==> src/rtl/spi_bus_arbiter_if.sv <==
// rtl/spi_bus_arbiter_if.sv - requester handshake and SPI pin bundle for spi_bus_arbiter
interface spi_bus_arbiter_if #(
    parameter int NREQ = 4
);
    logic [NREQ-1:0]   req;
    logic [8*NREQ-1:0] tx_data;
    logic [NREQ-1:0]   gnt;
    logic [NREQ-1:0]   done;
    logic [7:0]        rx_data;
    logic              busy;
    logic              sclk;
    logic              mosi;
    logic              miso;
    logic [NREQ-1:0]   ss_n;

    modport master (
        input  req, tx_data, miso,
        output gnt, done, rx_data, busy, sclk, mosi, ss_n
    );

    modport slave (
        output req, tx_data, miso,
        input  gnt, done, rx_data, busy, sclk, mosi, ss_n
    );
endinterface

==> src/rtl/spi_bus_arbiter.sv <==
// rtl/spi_bus_arbiter.sv - round-robin arbiter sharing one CPHA=0 SPI byte shifter
// Every output is a register; the winner is chosen in IDLE and owns the bus until GAP.
module spi_bus_arbiter #(
    parameter int   NREQ    = 4,
    parameter int   CLK_DIV = 4,
    parameter logic CPOL    = 1'b0
) (
    input  logic              clk,
    input  logic              rst,
    spi_bus_arbiter_if.master bus
);
    localparam int PW = (NREQ > 1) ? $clog2(NREQ) : 1;
    localparam int DW = (CLK_DIV > 1) ? $clog2(CLK_DIV) : 1;
    localparam logic [DW-1:0] DIV_LAST = DW'(CLK_DIV - 1);
    localparam logic [PW-1:0] PTR_LAST = PW'(NREQ - 1);

    typedef enum logic [2:0] {S_IDLE, S_SETUP, S_SHIFT, S_HOLD, S_GAP} state_t;

    state_t          state_q, state_d;
    logic [DW-1:0]   div_q, div_d;
    logic [3:0]      edge_q, edge_d;
    logic [PW-1:0]   ptr_q, ptr_d;
    logic [NREQ-1:0] gnt_q, gnt_d;
    logic [NREQ-1:0] ss_n_q, ss_n_d;
    logic [NREQ-1:0] done_q, done_d;
    logic [7:0]      rx_data_q, rx_data_d;
    logic [7:0]      tx_sh_q, tx_sh_d;
    logic [7:0]      rx_sh_q, rx_sh_d;
    logic            sclk_q, sclk_d;
    logic            mosi_q, mosi_d;
    logic            busy_q, busy_d;
    logic            div_last;
    logic            any_req;
    logic [PW-1:0]   winner;
    logic [7:0]      win_byte;

    // Search starts just after the last winner, so it has the lowest priority.
    function automatic logic [PW-1:0] next_winner(input logic [NREQ-1:0] r,
                                                  input logic [PW-1:0]   p);
        logic [PW-1:0] w;
        logic          hit;
        int            c;
        w   = p;
        hit = 1'b0;
        for (int k = 1; k <= NREQ; k++) begin
            c = (int'(p) + k) % NREQ;
            if (!hit && r[c]) begin
                w   = PW'(c);
                hit = 1'b1;
            end
        end
        return w;
    endfunction

    assign div_last = (div_q == DIV_LAST);
    assign any_req  = |bus.req;
    assign winner   = next_winner(bus.req, ptr_q);
    assign win_byte = bus.tx_data[8*winner +: 8];

    always_ff @(posedge clk or posedge rst) begin
        if (rst) begin
            state_q   <= S_IDLE;
            div_q     <= '0;
            edge_q    <= '0;
            ptr_q     <= PTR_LAST;
            gnt_q     <= '0;
            ss_n_q    <= '1;
            done_q    <= '0;
            rx_data_q <= 8'h00;
            tx_sh_q   <= 8'h00;
            rx_sh_q   <= 8'h00;
            sclk_q    <= CPOL;
            mosi_q    <= 1'b0;
            busy_q    <= 1'b0;
        end else begin
            state_q   <= state_d;
            div_q     <= div_d;
            edge_q    <= edge_d;
            ptr_q     <= ptr_d;
            gnt_q     <= gnt_d;
            ss_n_q    <= ss_n_d;
            done_q    <= done_d;
            rx_data_q <= rx_data_d;
            tx_sh_q   <= tx_sh_d;
            rx_sh_q   <= rx_sh_d;
            sclk_q    <= sclk_d;
            mosi_q    <= mosi_d;
            busy_q    <= busy_d;
        end
    end

    always_comb begin
        state_d = state_q;
        div_d   = div_q;
        edge_d  = edge_q;
        ptr_d   = ptr_q;
        if (state_q != S_IDLE) begin
            div_d = div_last ? '0 : div_q + 1'b1;
        end
        case (state_q)
            S_IDLE: begin
                if (any_req) begin
                    state_d = S_SETUP;
                    ptr_d   = winner;
                    div_d   = '0;
                end
            end
            S_SETUP: begin
                if (div_last) begin
                    state_d = S_SHIFT;
                    edge_d  = '0;
                end
            end
            // edge_q indexes the half-period; edges 2..16 open half-periods 1..15.
            S_SHIFT: begin
                if (div_last) begin
                    if (edge_q == 4'd15) state_d = S_HOLD;
                    else                 edge_d  = edge_q + 4'd1;
                end
            end
            S_HOLD:  if (div_last) state_d = S_GAP;
            S_GAP:   if (div_last) state_d = S_IDLE;
            default: state_d = S_IDLE;
        endcase
    end

    always_comb begin
        gnt_d     = gnt_q;
        ss_n_d    = ss_n_q;
        done_d    = '0;
        rx_data_d = rx_data_q;
        tx_sh_d   = tx_sh_q;
        rx_sh_d   = rx_sh_q;
        sclk_d    = sclk_q;
        mosi_d    = mosi_q;
        busy_d    = (state_d != S_IDLE);
        case (state_q)
            S_IDLE: begin
                if (any_req) begin
                    gnt_d          = '0;
                    gnt_d[winner]  = 1'b1;
                    ss_n_d         = '1;
                    ss_n_d[winner] = 1'b0;
                    tx_sh_d        = win_byte;
                    mosi_d         = win_byte[7];
                    rx_sh_d        = 8'h00;
                    sclk_d         = CPOL;
                end
            end
            // Leaving SETUP is the first leading edge, so it samples too.
            S_SETUP: begin
                if (div_last) begin
                    sclk_d  = ~CPOL;
                    rx_sh_d = {rx_sh_q[6:0], bus.miso};
                end
            end
            S_SHIFT: begin
                if (div_last && edge_q != 4'd15) begin
                    sclk_d = ~sclk_q;
                    if (!edge_q[0]) begin
                        tx_sh_d = {tx_sh_q[6:0], 1'b0};
                        mosi_d  = tx_sh_q[6];
                    end else begin
                        rx_sh_d = {rx_sh_q[6:0], bus.miso};
                    end
                end
            end
            S_HOLD: begin
                if (div_last) begin
                    ss_n_d    = '1;
                    gnt_d     = '0;
                    done_d    = gnt_q;
                    rx_data_d = rx_sh_q;
                end
            end
            default: ;
        endcase
    end

    assign bus.gnt     = gnt_q;
    assign bus.ss_n    = ss_n_q;
    assign bus.done    = done_q;
    assign bus.rx_data = rx_data_q;
    assign bus.sclk    = sclk_q;
    assign bus.mosi    = mosi_q;
    assign bus.busy    = busy_q;
endmodule

==> src/flat_wrapper.sv <==
// flat-port wrapper written by rule: the top's interface ports become plain ports
module spi_bus_arbiter_flat 
#(
    parameter int   NREQ    = 4,
    parameter int   CLK_DIV = 4,
    parameter logic CPOL    = 1'b0
)
  (clk, rst, bus_req, bus_tx_data, bus_miso, bus_gnt, bus_done, bus_rx_data, bus_busy, bus_sclk, bus_mosi, bus_ss_n);
  spi_bus_arbiter_if #(.NREQ(NREQ)) bus_i ();
  input  logic clk;
  input  logic rst;
  input wire logic [$bits(bus_i.req)-1:0] bus_req;
  input wire logic [$bits(bus_i.tx_data)-1:0] bus_tx_data;
  input wire logic [$bits(bus_i.miso)-1:0] bus_miso;
  output wire logic [$bits(bus_i.gnt)-1:0] bus_gnt;
  output wire logic [$bits(bus_i.done)-1:0] bus_done;
  output wire logic [$bits(bus_i.rx_data)-1:0] bus_rx_data;
  output wire logic [$bits(bus_i.busy)-1:0] bus_busy;
  output wire logic [$bits(bus_i.sclk)-1:0] bus_sclk;
  output wire logic [$bits(bus_i.mosi)-1:0] bus_mosi;
  output wire logic [$bits(bus_i.ss_n)-1:0] bus_ss_n;
  assign bus_i.req = bus_req;
  assign bus_i.tx_data = bus_tx_data;
  assign bus_i.miso = bus_miso;
  assign bus_gnt = bus_i.gnt;
  assign bus_done = bus_i.done;
  assign bus_rx_data = bus_i.rx_data;
  assign bus_busy = bus_i.busy;
  assign bus_sclk = bus_i.sclk;
  assign bus_mosi = bus_i.mosi;
  assign bus_ss_n = bus_i.ss_n;
  spi_bus_arbiter #(.NREQ(NREQ), .CLK_DIV(CLK_DIV), .CPOL(CPOL)) u_core (.clk(clk), .rst(rst), .bus(bus_i));
endmodule
==> config.mk <==
export PLATFORM = asap7
export DESIGN_NAME = spi_bus_arbiter_flat
export DESIGN_NICKNAME = d
export VERILOG_FILES = /design/src/rtl/spi_bus_arbiter_if.sv /design/src/rtl/spi_bus_arbiter.sv /design/src/flat_wrapper.sv
export SDC_FILE = /design/constraint.sdc
export NUM_CORES = 1
export LEC_CHECK = 0
export BUFFER_PORTS_ARGS = -buffer_cell BUFx3_ASAP7_75t_R
export CORE_ASPECT_RATIO = 1.2
export CORE_MARGIN = 1
export CORE_UTILIZATION = 36
export CORNER = TC
export DETAILED_ROUTE_END_ITERATION = 16
export PLACE_DENSITY_LB_ADDON = 0.12
export SLEW_MARGIN = 30
export SYNTH_ARGS = -nofsm -noshare
export SYNTH_HDL_FRONTEND = slang
export SYNTH_SLANG_ARGS = --single-unit
==> constraint.sdc <==
# times in ps, capacitances in fF
create_clock -name clk -period 290 [get_ports clk]
set_input_delay 29 -clock clk [delete_from_list [all_inputs] [get_ports clk]]
set_output_delay 29 -clock clk [all_outputs]
set_load 10 [all_outputs]
==> metrics.yaml, run 1 <==
status: "finished clean"
synthArstFlopShare: 1.00
yosysSeqAreaShare: 0.452
synthSimpleGateAreaFrac: 0.185
num-fill-cells: 654
place_area_um2: 51.7
hold_viol_final: 0
routed_via_density: 6.04
seq_power_share: 0.283
design_area_um2: 53.1
num_vias: 3012
crit_required_ps: 331
powerDensity_nw_per_um2: 25800
start_kind: "register"
internal_power_mw: 0.751
clockPowerShare: 0.096
register_area_um2: 18.6
die_area_um2: 161
clock-sinks: 49
report.final.slew_viol_count: 0
clk_path_buf_depth: 2
htree_levels: 2
syn_avg_cell_area_um2: 0.144
drt-initial-drc-count: 72
critPathTopFamily: "compound AO/OA/AOI/OAI gates"
yosysWarnings: 1
synthFlopType: "DFFASRHQNx1"
ys_ff_latch: 49
grt_pass1_vias: 2897
portBuffers: 61
endpoint_kind: "register"
synth.area.top_cells: "DFFASRHQNx1, OA21x2, INVx1, AO21x1, NAND2x1"
initial_core_util: 0.364
worstPathArrival_ps: 317
cts_tree: "built"
max_cap_violations: 0
slew_headroom: 0.627
post-dp-hpwl_um: 649
p_sw_frac: 0.451
antenna_left: 0
criticalPathCategory: "register to register"
synth_top_cell_area_share: 0.452
finalCritPeriodShare: 0.951
synth_comb_area_leader: "compound AO/OA/AOI/OAI gates"
crit_chain: "BUFx3 -> OR3x1 -> OA21x2 -> NAND2x1 -> BUFx6f -> AO211x2 -> AO32x1"
clock-skew-final_ps: 3.79
hold_class: "primary input to register"
cts_root_buf: "BUFx4"
gp_congestion: 0.550
leakage_nw: 36.9
synth_cell_types: 32
nNetsFinal: 451
vdd_drop_max_uv: 9890
ios: 62
p_sw_mw: 0.618
worstMarginPinSlew_ps: 119
tns_ps: 0
globalRouteTotalUtil: 0.0647
grt_max_degree: 40
global_route.overflow_total: 0
grt_first_pass_wirelength_mm: 1.38
row_count: 43
synth_compound_area_frac: 0.282
synthesis.area_um2: 41.1
yosysTopAreaCell: "DFFASRHQNx1"
power_frac_comb: 0.621
drive_above_1_share: 0.358
synthCells: 286
rsz0062_at_grt: "false"
setup_viol: 0
totalPowerFinal_mw: 1.37
cts_buffers: 5
post_synth_fa_ha_maj_area_fraction: 0
path_clk_slew_ps: 27
area_delta_synth_final_pct: 29.3
fin_crit_ps: 276
fmax_ghz: 3.63
diodes: 0
first_pass_iters: 3
die_y_um: 13.7
core_area_um2: 113
clk_latency_ps: 58
drt-wirelength-per-cell_um: 1.65
multi_input_area_um2: 19.4
die_w_um: 11.8
rrSetupSlack_ps: 14
synthXorXnorAreaFrac: 0.00390
slowest_delay_ps: 67
critPathBufInv: 2
drc: 0
crit_fanout: 13
slowest_stage: "DFFASRHQNx1"
routed_wl_um: 822
placed cells by master, fill, tap and decap left out, drive strengths merged, types with 3 or more instances in the layout:
master	netlist	final
AND2	12	12
AND3	15	15
AND4	8	8
AO21	19	19
AO221	7	7
AO32	7	7
AOI21	11	11
AOI211	7	7
AOI22	4	4
BUF	15	94
DFFASRHQN	49	49
INV	41	41
NAND2	20	20
NOR2	9	9
OA21	25	25
OAI21	6	6
OAI22	6	6
OR2	3	3
OR3	12	12
TIEHI	1	49
registers in the layout (all words and copies together) (netlist names):
name / cells
u_core.bus.busy: 1
u_core.bus.done: 4
u_core.bus.gnt: 4
u_core.bus.mosi: 1
u_core.bus.rx_data: 8
u_core.bus.sclk: 1
u_core.bus.ss_n: 4
u_core.div_q: 2
u_core.edge_q: 4
u_core.ptr_q: 2
u_core.rx_sh_q: 8
u_core.state_q: 3
u_core.tx_sh_q: 7
layer usage:
| layer | vias to the layer above | GRT usage | routed length, um |
|---|---|---|---|
| M6 | 0 | 0 | 0 |
| M1 | 1201 | - | - |
| M3 | 114 | 0.130 | 413 |
| M4 | 27 | 0.0289 | 71 |
| M5 | 0 | 0.0180 | 19 |
| M2 | 1670 | 0.140 | 317 |
| M7 | - | 0 | 0 |
layout make-up:
type,count,area share
Timing Repair Buffer,86,0.142
Inverter,41,0.0340
Tap cell,86,0.0472
Multi-Input combinational cell,180,0.366
Tie cell,49,0.0404
Sequential cell,49,0.350
Clock buffer,8,0.0200
worst paths after layout:
path / start / end / cells after the start
worst min register to register: u_core.bus.gnt[0] / u_core.bus.done[0] / 1
worst max register to register: u_core.ptr_q[0] / u_core.tx_sh_q[0] / 7
worst max-delay path: u_core.ptr_q[0] / u_core.tx_sh_q[0] / 7
min in group asynchronous: rst / u_core.bus.gnt[0] / 4
max in group asynchronous: rst / u_core.rx_sh_q[4] / 5
worst min-delay path: bus_miso / u_core.rx_sh_q[0] / 4
logic make-up after synthesis:
kind of cell,count (synthesis)
AOI/OAI and AO/OA,97
and+or+nand+nor,82
buffers and inverters,56
DFF,49
xor gates and xnor gates,1
other,1
power groups by stage:
stage                     clock network (mW)  registers [mW]  logic [mW]
after global placement                     0           0.397       0.841
after detailed placement                   0           0.397       0.844
after floorplan                            0           0.387       0.705
after CTS                              0.134           0.391       0.845
final                                  0.131           0.388       0.851
after global routing                   0.140           0.394       0.891
per-stage QoR:
step	instances	setup WS (ps)	hold WS, ps	util
floorplan	334	12.4	49.4	-
global placement	488	10.8	41.9	0.458
detailed placement	488	5.91	41.3	0.458
CTS	498	1.33	0.750	0.468
global route	499	5.09	1.31	0.471
finish	499	14.3	2.44	0.471
worst reg2reg max path, stage delays in order (launching register included):
cell and delay, ps:
DFFASRHQNx1 67, BUFx3 28, OR3x1 28, OA21x2 33, NAND2x1 23, BUFx6f 26, AO211x2 29, AO32x1 23
cells in the mapped netlist, types with 2 or more instances:
cell          n
AND4x1        8
AOI21x1      11
OR2x2         3
AO221x1       7
OR5x1         2
AO211x2       2
AND3x2        2
AND3x1       13
AO32x1        7
AOI211x1      7
NAND2x1      18
AND2x2       12
BUFx3         3
BUFx2         9
OAI22x1       6
BUFx6f        3
AO21x1       18
OAI21x1       6
OA211x2       2
AOI22x1       4
INVx1        41
DFFASRHQNx1  49
NAND2x2       2
OA21x2       25
NOR2x1        8
OR3x1        12
timing repair:
action,4_1_cts,5_1_grt
endpoints found under the setup margin,0,8
setup buffers,0,1
hold endpoints to repair,10,0
hold buffers,2,0
gates resized for setup,0,2
Power figures use the tool's default switching activity.
==> inputs of run 2 (changes only) <==
--- a/config.mk
+++ b/config.mk
@@ -8,7 +8,7 @@
 export BUFFER_PORTS_ARGS = -buffer_cell BUFx3_ASAP7_75t_R
 export CORE_ASPECT_RATIO = 1.2
 export CORE_MARGIN = 1
-export CORE_UTILIZATION = 36
+export CORE_UTILIZATION = 56
 export CORNER = TC
 export DETAILED_ROUTE_END_ITERATION = 16
 export PLACE_DENSITY_LB_ADDON = 0.12
==> run 2 against run 1 <==
Effect of this change: first-iteration DRC count is 24% higher; non-clock buffer count decreased by 4; via count increased by 1.9%; worst setup slack lost 13 ps; die area fell by 31%; clock power shrank 27%; critical path depth unchanged.
==> metrics.yaml, run 2 (synthesis gave the netlist of run 1 again) <==
status: "finished clean"
grt_max_degree: 39
rsz0062_at_grt: "true"
power_frac_comb: 0.632
clockPowerShare: 0.072
endpoint_kind: "register"
fin_crit_ps: 289
rrSetupSlack_ps: 0.9
p_sw_mw: 0.620
area_delta_synth_final_pct: 26.2
clock-skew-final_ps: 6.49
cp_common_cell: "OA21x2"
row_count: 34
powerDensity_nw_per_um2: 25700
clk_latency_ps: 56
internal_power_mw: 0.710
die_area_um2: 112
report.final.slew_viol_count: 0
nNetsFinal: 447
multi_input_area_um2: 19.3
criticalPathCategory: "register to register"
grt_first_pass_wirelength_mm: 1.32
drc: 0
core_area_um2: 71.4
path_clk_slew_ps: 43
seq_power_share: 0.296
crit_required_ps: 330
slew_headroom: 0.472
vdd_drop_max_uv: 7200
gp_congestion: 0.532
grt_pass1_vias: 2937
crit_fanout: 12
globalRouteTotalUtil: 0.0896
crit_start: "u_core.ptr_q[0]"
hold_class: "primary input to register"
cts_tree: "built"
tns_ps: 0
leakage_nw: 35.8
place_ws_ps: 7.25
crit_chain: "NAND2x1 -> OA21x2 -> OA21x2 -> BUFx6f -> AND3x1 -> AO221x1 -> OA21x2"
hold_start: "bus_tx_data[18]"
routed_via_density: 6.44
first_pass_iters: 4
p_sw_frac: 0.466
finalCritPeriodShare: 0.997
worstPathArrival_ps: 329
num_vias: 3070
max_cap_violations: 0
drt-wirelength-per-cell_um: 1.66
start_kind: "register"
clock-sinks: 49
cts_root_buf: "BUFx2"
totalPowerFinal_mw: 1.33
die_w_um: 9.82
hold_slack_ps: 1.98
clk_path_buf_depth: 2
global_route.overflow_total: 0
slowest_stage: "DFFASRHQNx1"
setup_slack_ps: 0.920
timing.rr.start: "u_core.ptr_q[0]"
slowest_delay_ps: 88
diodes: 0
initial_core_util: 0.575
routed_wl_um: 792
drive_above_1_share: 0.352
layout_common_cells: "BUFx3, DFFASRHQNx1, TIEHIx1"
register_area_um2: 18.6
worstMarginPinSlew_ps: 169
cts_buffers: 5
antenna_left: 0
setup_viol: 0
drt-initial-drc-count: 89
ios: 62
mostFrequentLayoutCell: "BUFx3"
portBuffers: 61
htree_levels: 2
post-dp-hpwl_um: 618
fmax_ghz: 3.46
cts_setup_buffers: 0
die_y_um: 11.4
num-fill-cells: 375
hold_viol_final: 0
-- run 2: changes by cell type in the layout (fill, tap and decap cells not counted) --
cell,previous run,this run
BUFx2,2,7
OR2x6,1,0
BUFx6f,1,2
BUFx10,1,0
BUFx8,2,1
INVx3,0,1
NAND2x2,3,2
AO21x2,1,2
AO21x1,18,17
BUFx3,83,79
OR2x4,0,1
BUFx4,5,0
NAND2x1,17,18
-- run 2: timing repair --
item | 4_1_cts | 5_1_grt
hold buffers | 1 | 0
pin swaps | 0 | 0
endpoints found under the hold margin | 1 | 0
endpoints found under the setup margin | 1 | 8
gates resized for setup | 1 | 1
-- run 2: final timing paths --
| check | to | depth (start not counted) |
|---|---|---|
| max | u_core.tx_sh_q[1] | 7 |
| min | u_core.tx_sh_q[2] | 4 |
| max reg2reg | u_core.tx_sh_q[1] | 7 |
| min reg2reg | u_core.bus.done[3] | 1 |
| max in group asynchronous | u_core.bus.rx_data[4] | 3 |
| min in group asynchronous | u_core.state_q[2] | 2 |
-- run 2: final cells by class --
| type | count | area share |
|---|---|---|
| Clock inverter | 1 | 0.00141 |
| Clock buffer | 7 | 0.0118 |
| Multi-Input combinational cell | 180 | 0.373 |
| Inverter | 41 | 0.0349 |
| Timing Repair Buffer | 82 | 0.140 |
| Tap cell | 68 | 0.0383 |
| Sequential cell | 49 | 0.358 |
| Tie cell | 49 | 0.0414 |
-- run 2: per-stage QoR --
stage          cells  cell area [um2]   util
6_report         477             51.8  0.726
5_1_grt          477             51.8  0.726
4_1_cts          477             51.8  0.726
3_5_place_dp     468             51.0  0.715
3_3_place_gp     468             51.0  0.715
2_1_floorplan    334             43.2      -
-- run 2: power groups by stage --
| stage | Clock [mW] | Combinational [mW] | Sequential (mW) |
|---|---|---|---|
| after global routing | 0.102 | 0.875 | 0.400 |
| after CTS | 0.0970 | 0.840 | 0.394 |
| after detailed placement | 0 | 0.837 | 0.401 |
| after global placement | 0 | 0.828 | 0.399 |
| final | 0.0953 | 0.841 | 0.394 |
| after floorplan | 0 | 0.705 | 0.387 |
-- run 2: routing by layer --
layer / global-route usage / routed length, um / up-vias
M1: - / - / 1193
M2: 0.180 / 271 / 1666
M3: 0.193 / 406 / 186
M4: 0.0389 / 85 / 25
M5: 0.0243 / 29 / 0
M6: 0 / 0 / 0
M7: 0 / 0 / -
-- run 2: worst max-delay path, delay by kind of cell, from the launching register on --
family | cells | cell delay (ps)
compound gates | 4 | 101
flops | 1 | 88
simple gates | 2 | 60
buf+inv | 1 | 23
==> inputs of run 3 (changes only) <==
--- a/config.mk
+++ b/config.mk
@@ -8,8 +8,9 @@
 export BUFFER_PORTS_ARGS = -buffer_cell BUFx3_ASAP7_75t_R
 export CORE_ASPECT_RATIO = 1.2
 export CORE_MARGIN = 1
-export CORE_UTILIZATION = 56
+export CORE_UTILIZATION = 58
 export CORNER = TC
+export CTS_BUF_LIST = BUFx4_ASAP7_75t_R
 export DETAILED_ROUTE_END_ITERATION = 16
 export PLACE_DENSITY_LB_ADDON = 0.12
 export SLEW_MARGIN = 30
==> constraint.sdc (replaced) <==
# times in ps, capacitances in fF
create_clock -name clk -period 330 [get_ports clk]
set_input_delay 33 -clock clk [delete_from_list [all_inputs] [get_ports clk]]
set_output_delay 33 -clock clk [all_outputs]
set_load 10 [all_outputs]
==> run 3 against run 2 <==
Effect of this change: utilization increased by 2.2 points; highest routed layer unchanged; total power decreased by 14%; wire length decreased by 1.3%; flip-flop and latch count unchanged; cell count decreased by 2.7%; via count decreased by 1.2%; clock power decreased by 2%; largest power group unchanged.
==> metrics.yaml, run 3 (synthesis gave the netlist of run 1 again) <==
initial_core_util: 0.605
endpoint_kind: "register"
global_route.overflow_total: 0
grt_max_degree: 30
power_frac_comb: 0.610
hold_slack_ps: 3.63
criticalPathCategory: "register to register"
die_y_um: 11.2
cts_buffers: 5
drc: 0
internal_power_mw: 0.602
nNetsFinal: 436
crit_start: "u_core.ptr_q[0]"
drt-wirelength-per-cell_um: 1.69
row_count: 33
grt_pass1_vias: 2920
final_cells: 464
multi_input_area_um2: 19.3
routed_via_density: 6.53
first_pass_iters: 4
status: "finished clean"
grt_first_pass_wirelength_mm: 1.30
p_sw_mw: 0.543
worstMarginPinSlew_ps: 133
place_area_um2: 49.9
num_vias: 3032
fmax_ghz: 3.19
clockPowerShare: 0.081
worstPathArrival_ps: 355
timing.rr.start: "u_core.ptr_q[0]"
rr_endpoint: "u_core.tx_sh_q[0]"
finalCritPeriodShare: 0.950
clk_latency_ps: 59
clock-sinks: 49
drive_above_1_share: 0.332
vdd_drop_max_uv: 6070
register_area_um2: 18.6
globalRouteTotalUtil: 0.0933
die_w_um: 9.68
clk_path_buf_depth: 2
mostFrequentLayoutCell: "BUFx3"
start_kind: "register"
path_clk_slew_ps: 30
crit_fanout: 13
htree_levels: 2
portBuffers: 61
routed_wl_um: 782
fin_crit_ps: 314
die_area_um2: 109
clock-skew-final_ps: 4.41
setup_viol: 0
drt-initial-drc-count: 65
diodes: 0
core_area_um2: 67.8
max_cap_violations: 0
post-dp-hpwl_um: 620
cts_root_buf: "BUFx4"
cts_tree: "built"
area_delta_synth_final_pct: 23.5
leakage_nw: 34.3
num-fill-cells: 377
antenna_left: 0
powerDensity_nw_per_um2: 22600
rsz0062_at_grt: "false"
gp_congestion: 0.533
ios: 62
place_inst: 455
crit_required_ps: 371
worstSetupEndpoint: "u_core.tx_sh_q[0]"
fin_util: 0.748
p_sw_frac: 0.474
rrSetupSlack_ps: 16
slew_headroom: 0.583
hold_viol_final: 0
reg2reg_depth: 6
seq_power_share: 0.309
report.final.slew_viol_count: 0
hold_class: "primary input to register"
layout_common_cells: "BUFx3, DFFASRHQNx1, TIEHIx1"
tns_ps: 0
design_area_um2: 50.7
-- run 3: changes by cell type in the layout (fill, tap and decap cells not counted), moves of 2 or more --
cell,delta
BUFx3,-9
BUFx6f,-2
BUFx4,+5
BUFx2,-6
-- run 3: final cells by class --
cell class / count / share of cell area
multi-input cells: 180 / 0.381
well taps: 66 / 0.0379
repair buffers: 71 / 0.122
inverters: 41 / 0.0356
clock inverters: 3 / 0.00517
tie cells: 49 / 0.0423
clock buffers: 5 / 0.0101
flip-flops and latches: 49 / 0.366
-- run 3: routing by layer --
metal	GRT usage	vias to the layer above	share of wire	wire length (um)
M7	0	-	0	0
M6	0	0	0	0
M5	0.0317	0	0.046	36
M4	0.0342	38	0.11	86
M3	0.198	204	0.51	397
M2	0.191	1619	0.33	261
M1	-	1171	-	-
-- run 3: worst max-delay path: stages (launching register included) --
cell         delay, ps
DFFASRHQNx1         82
NAND2x1             23
OA21x2              23
OA21x2              39
NAND2x1             59
AO211x2             42
AO32x1              25
-- run 3: worst min-delay path by stage --
stage,startpoint,end,cells past startpoint
final,bus_miso,u_core.rx_sh_q[0],4
after global routing,bus_miso,u_core.rx_sh_q[0],4
after CTS,bus_miso,u_core.rx_sh_q[0],4
after detailed placement,rst,u_core.bus.done[0],2
after global placement,rst,u_core.state_q[0],2
after floorplan,bus_miso,u_core.rx_sh_q[0],3
-- run 3: what timing repair did --
item	in CTS	in global routing
gates resized for setup	0	0
setup buffers	0	0
hold buffers	1	0
endpoints found under the hold margin	14	0
endpoints found under the setup margin	0	0
-- run 3: power by group through the flow --
stage,clock network [mW],logic [mW],registers [mW]
after floorplan,0,0.620,0.340
after global placement,0,0.692,0.358
after detailed placement,0,0.699,0.359
after CTS,0.0939,0.701,0.354
after global routing,0.0987,0.728,0.359
final,0.0933,0.699,0.354
-- run 3: stage by stage --
| step | total power [mW] | setup WS [ps] |
|---|---|---|
| finish | 1.15 | 16.4 |
| global route | 1.19 | 5.49 |
| CTS | 1.15 | 20.0 |
| detailed placement | 1.06 | 21.1 |
| global placement | 1.05 | 29.3 |
| floorplan | 0.960 | 52.4 |
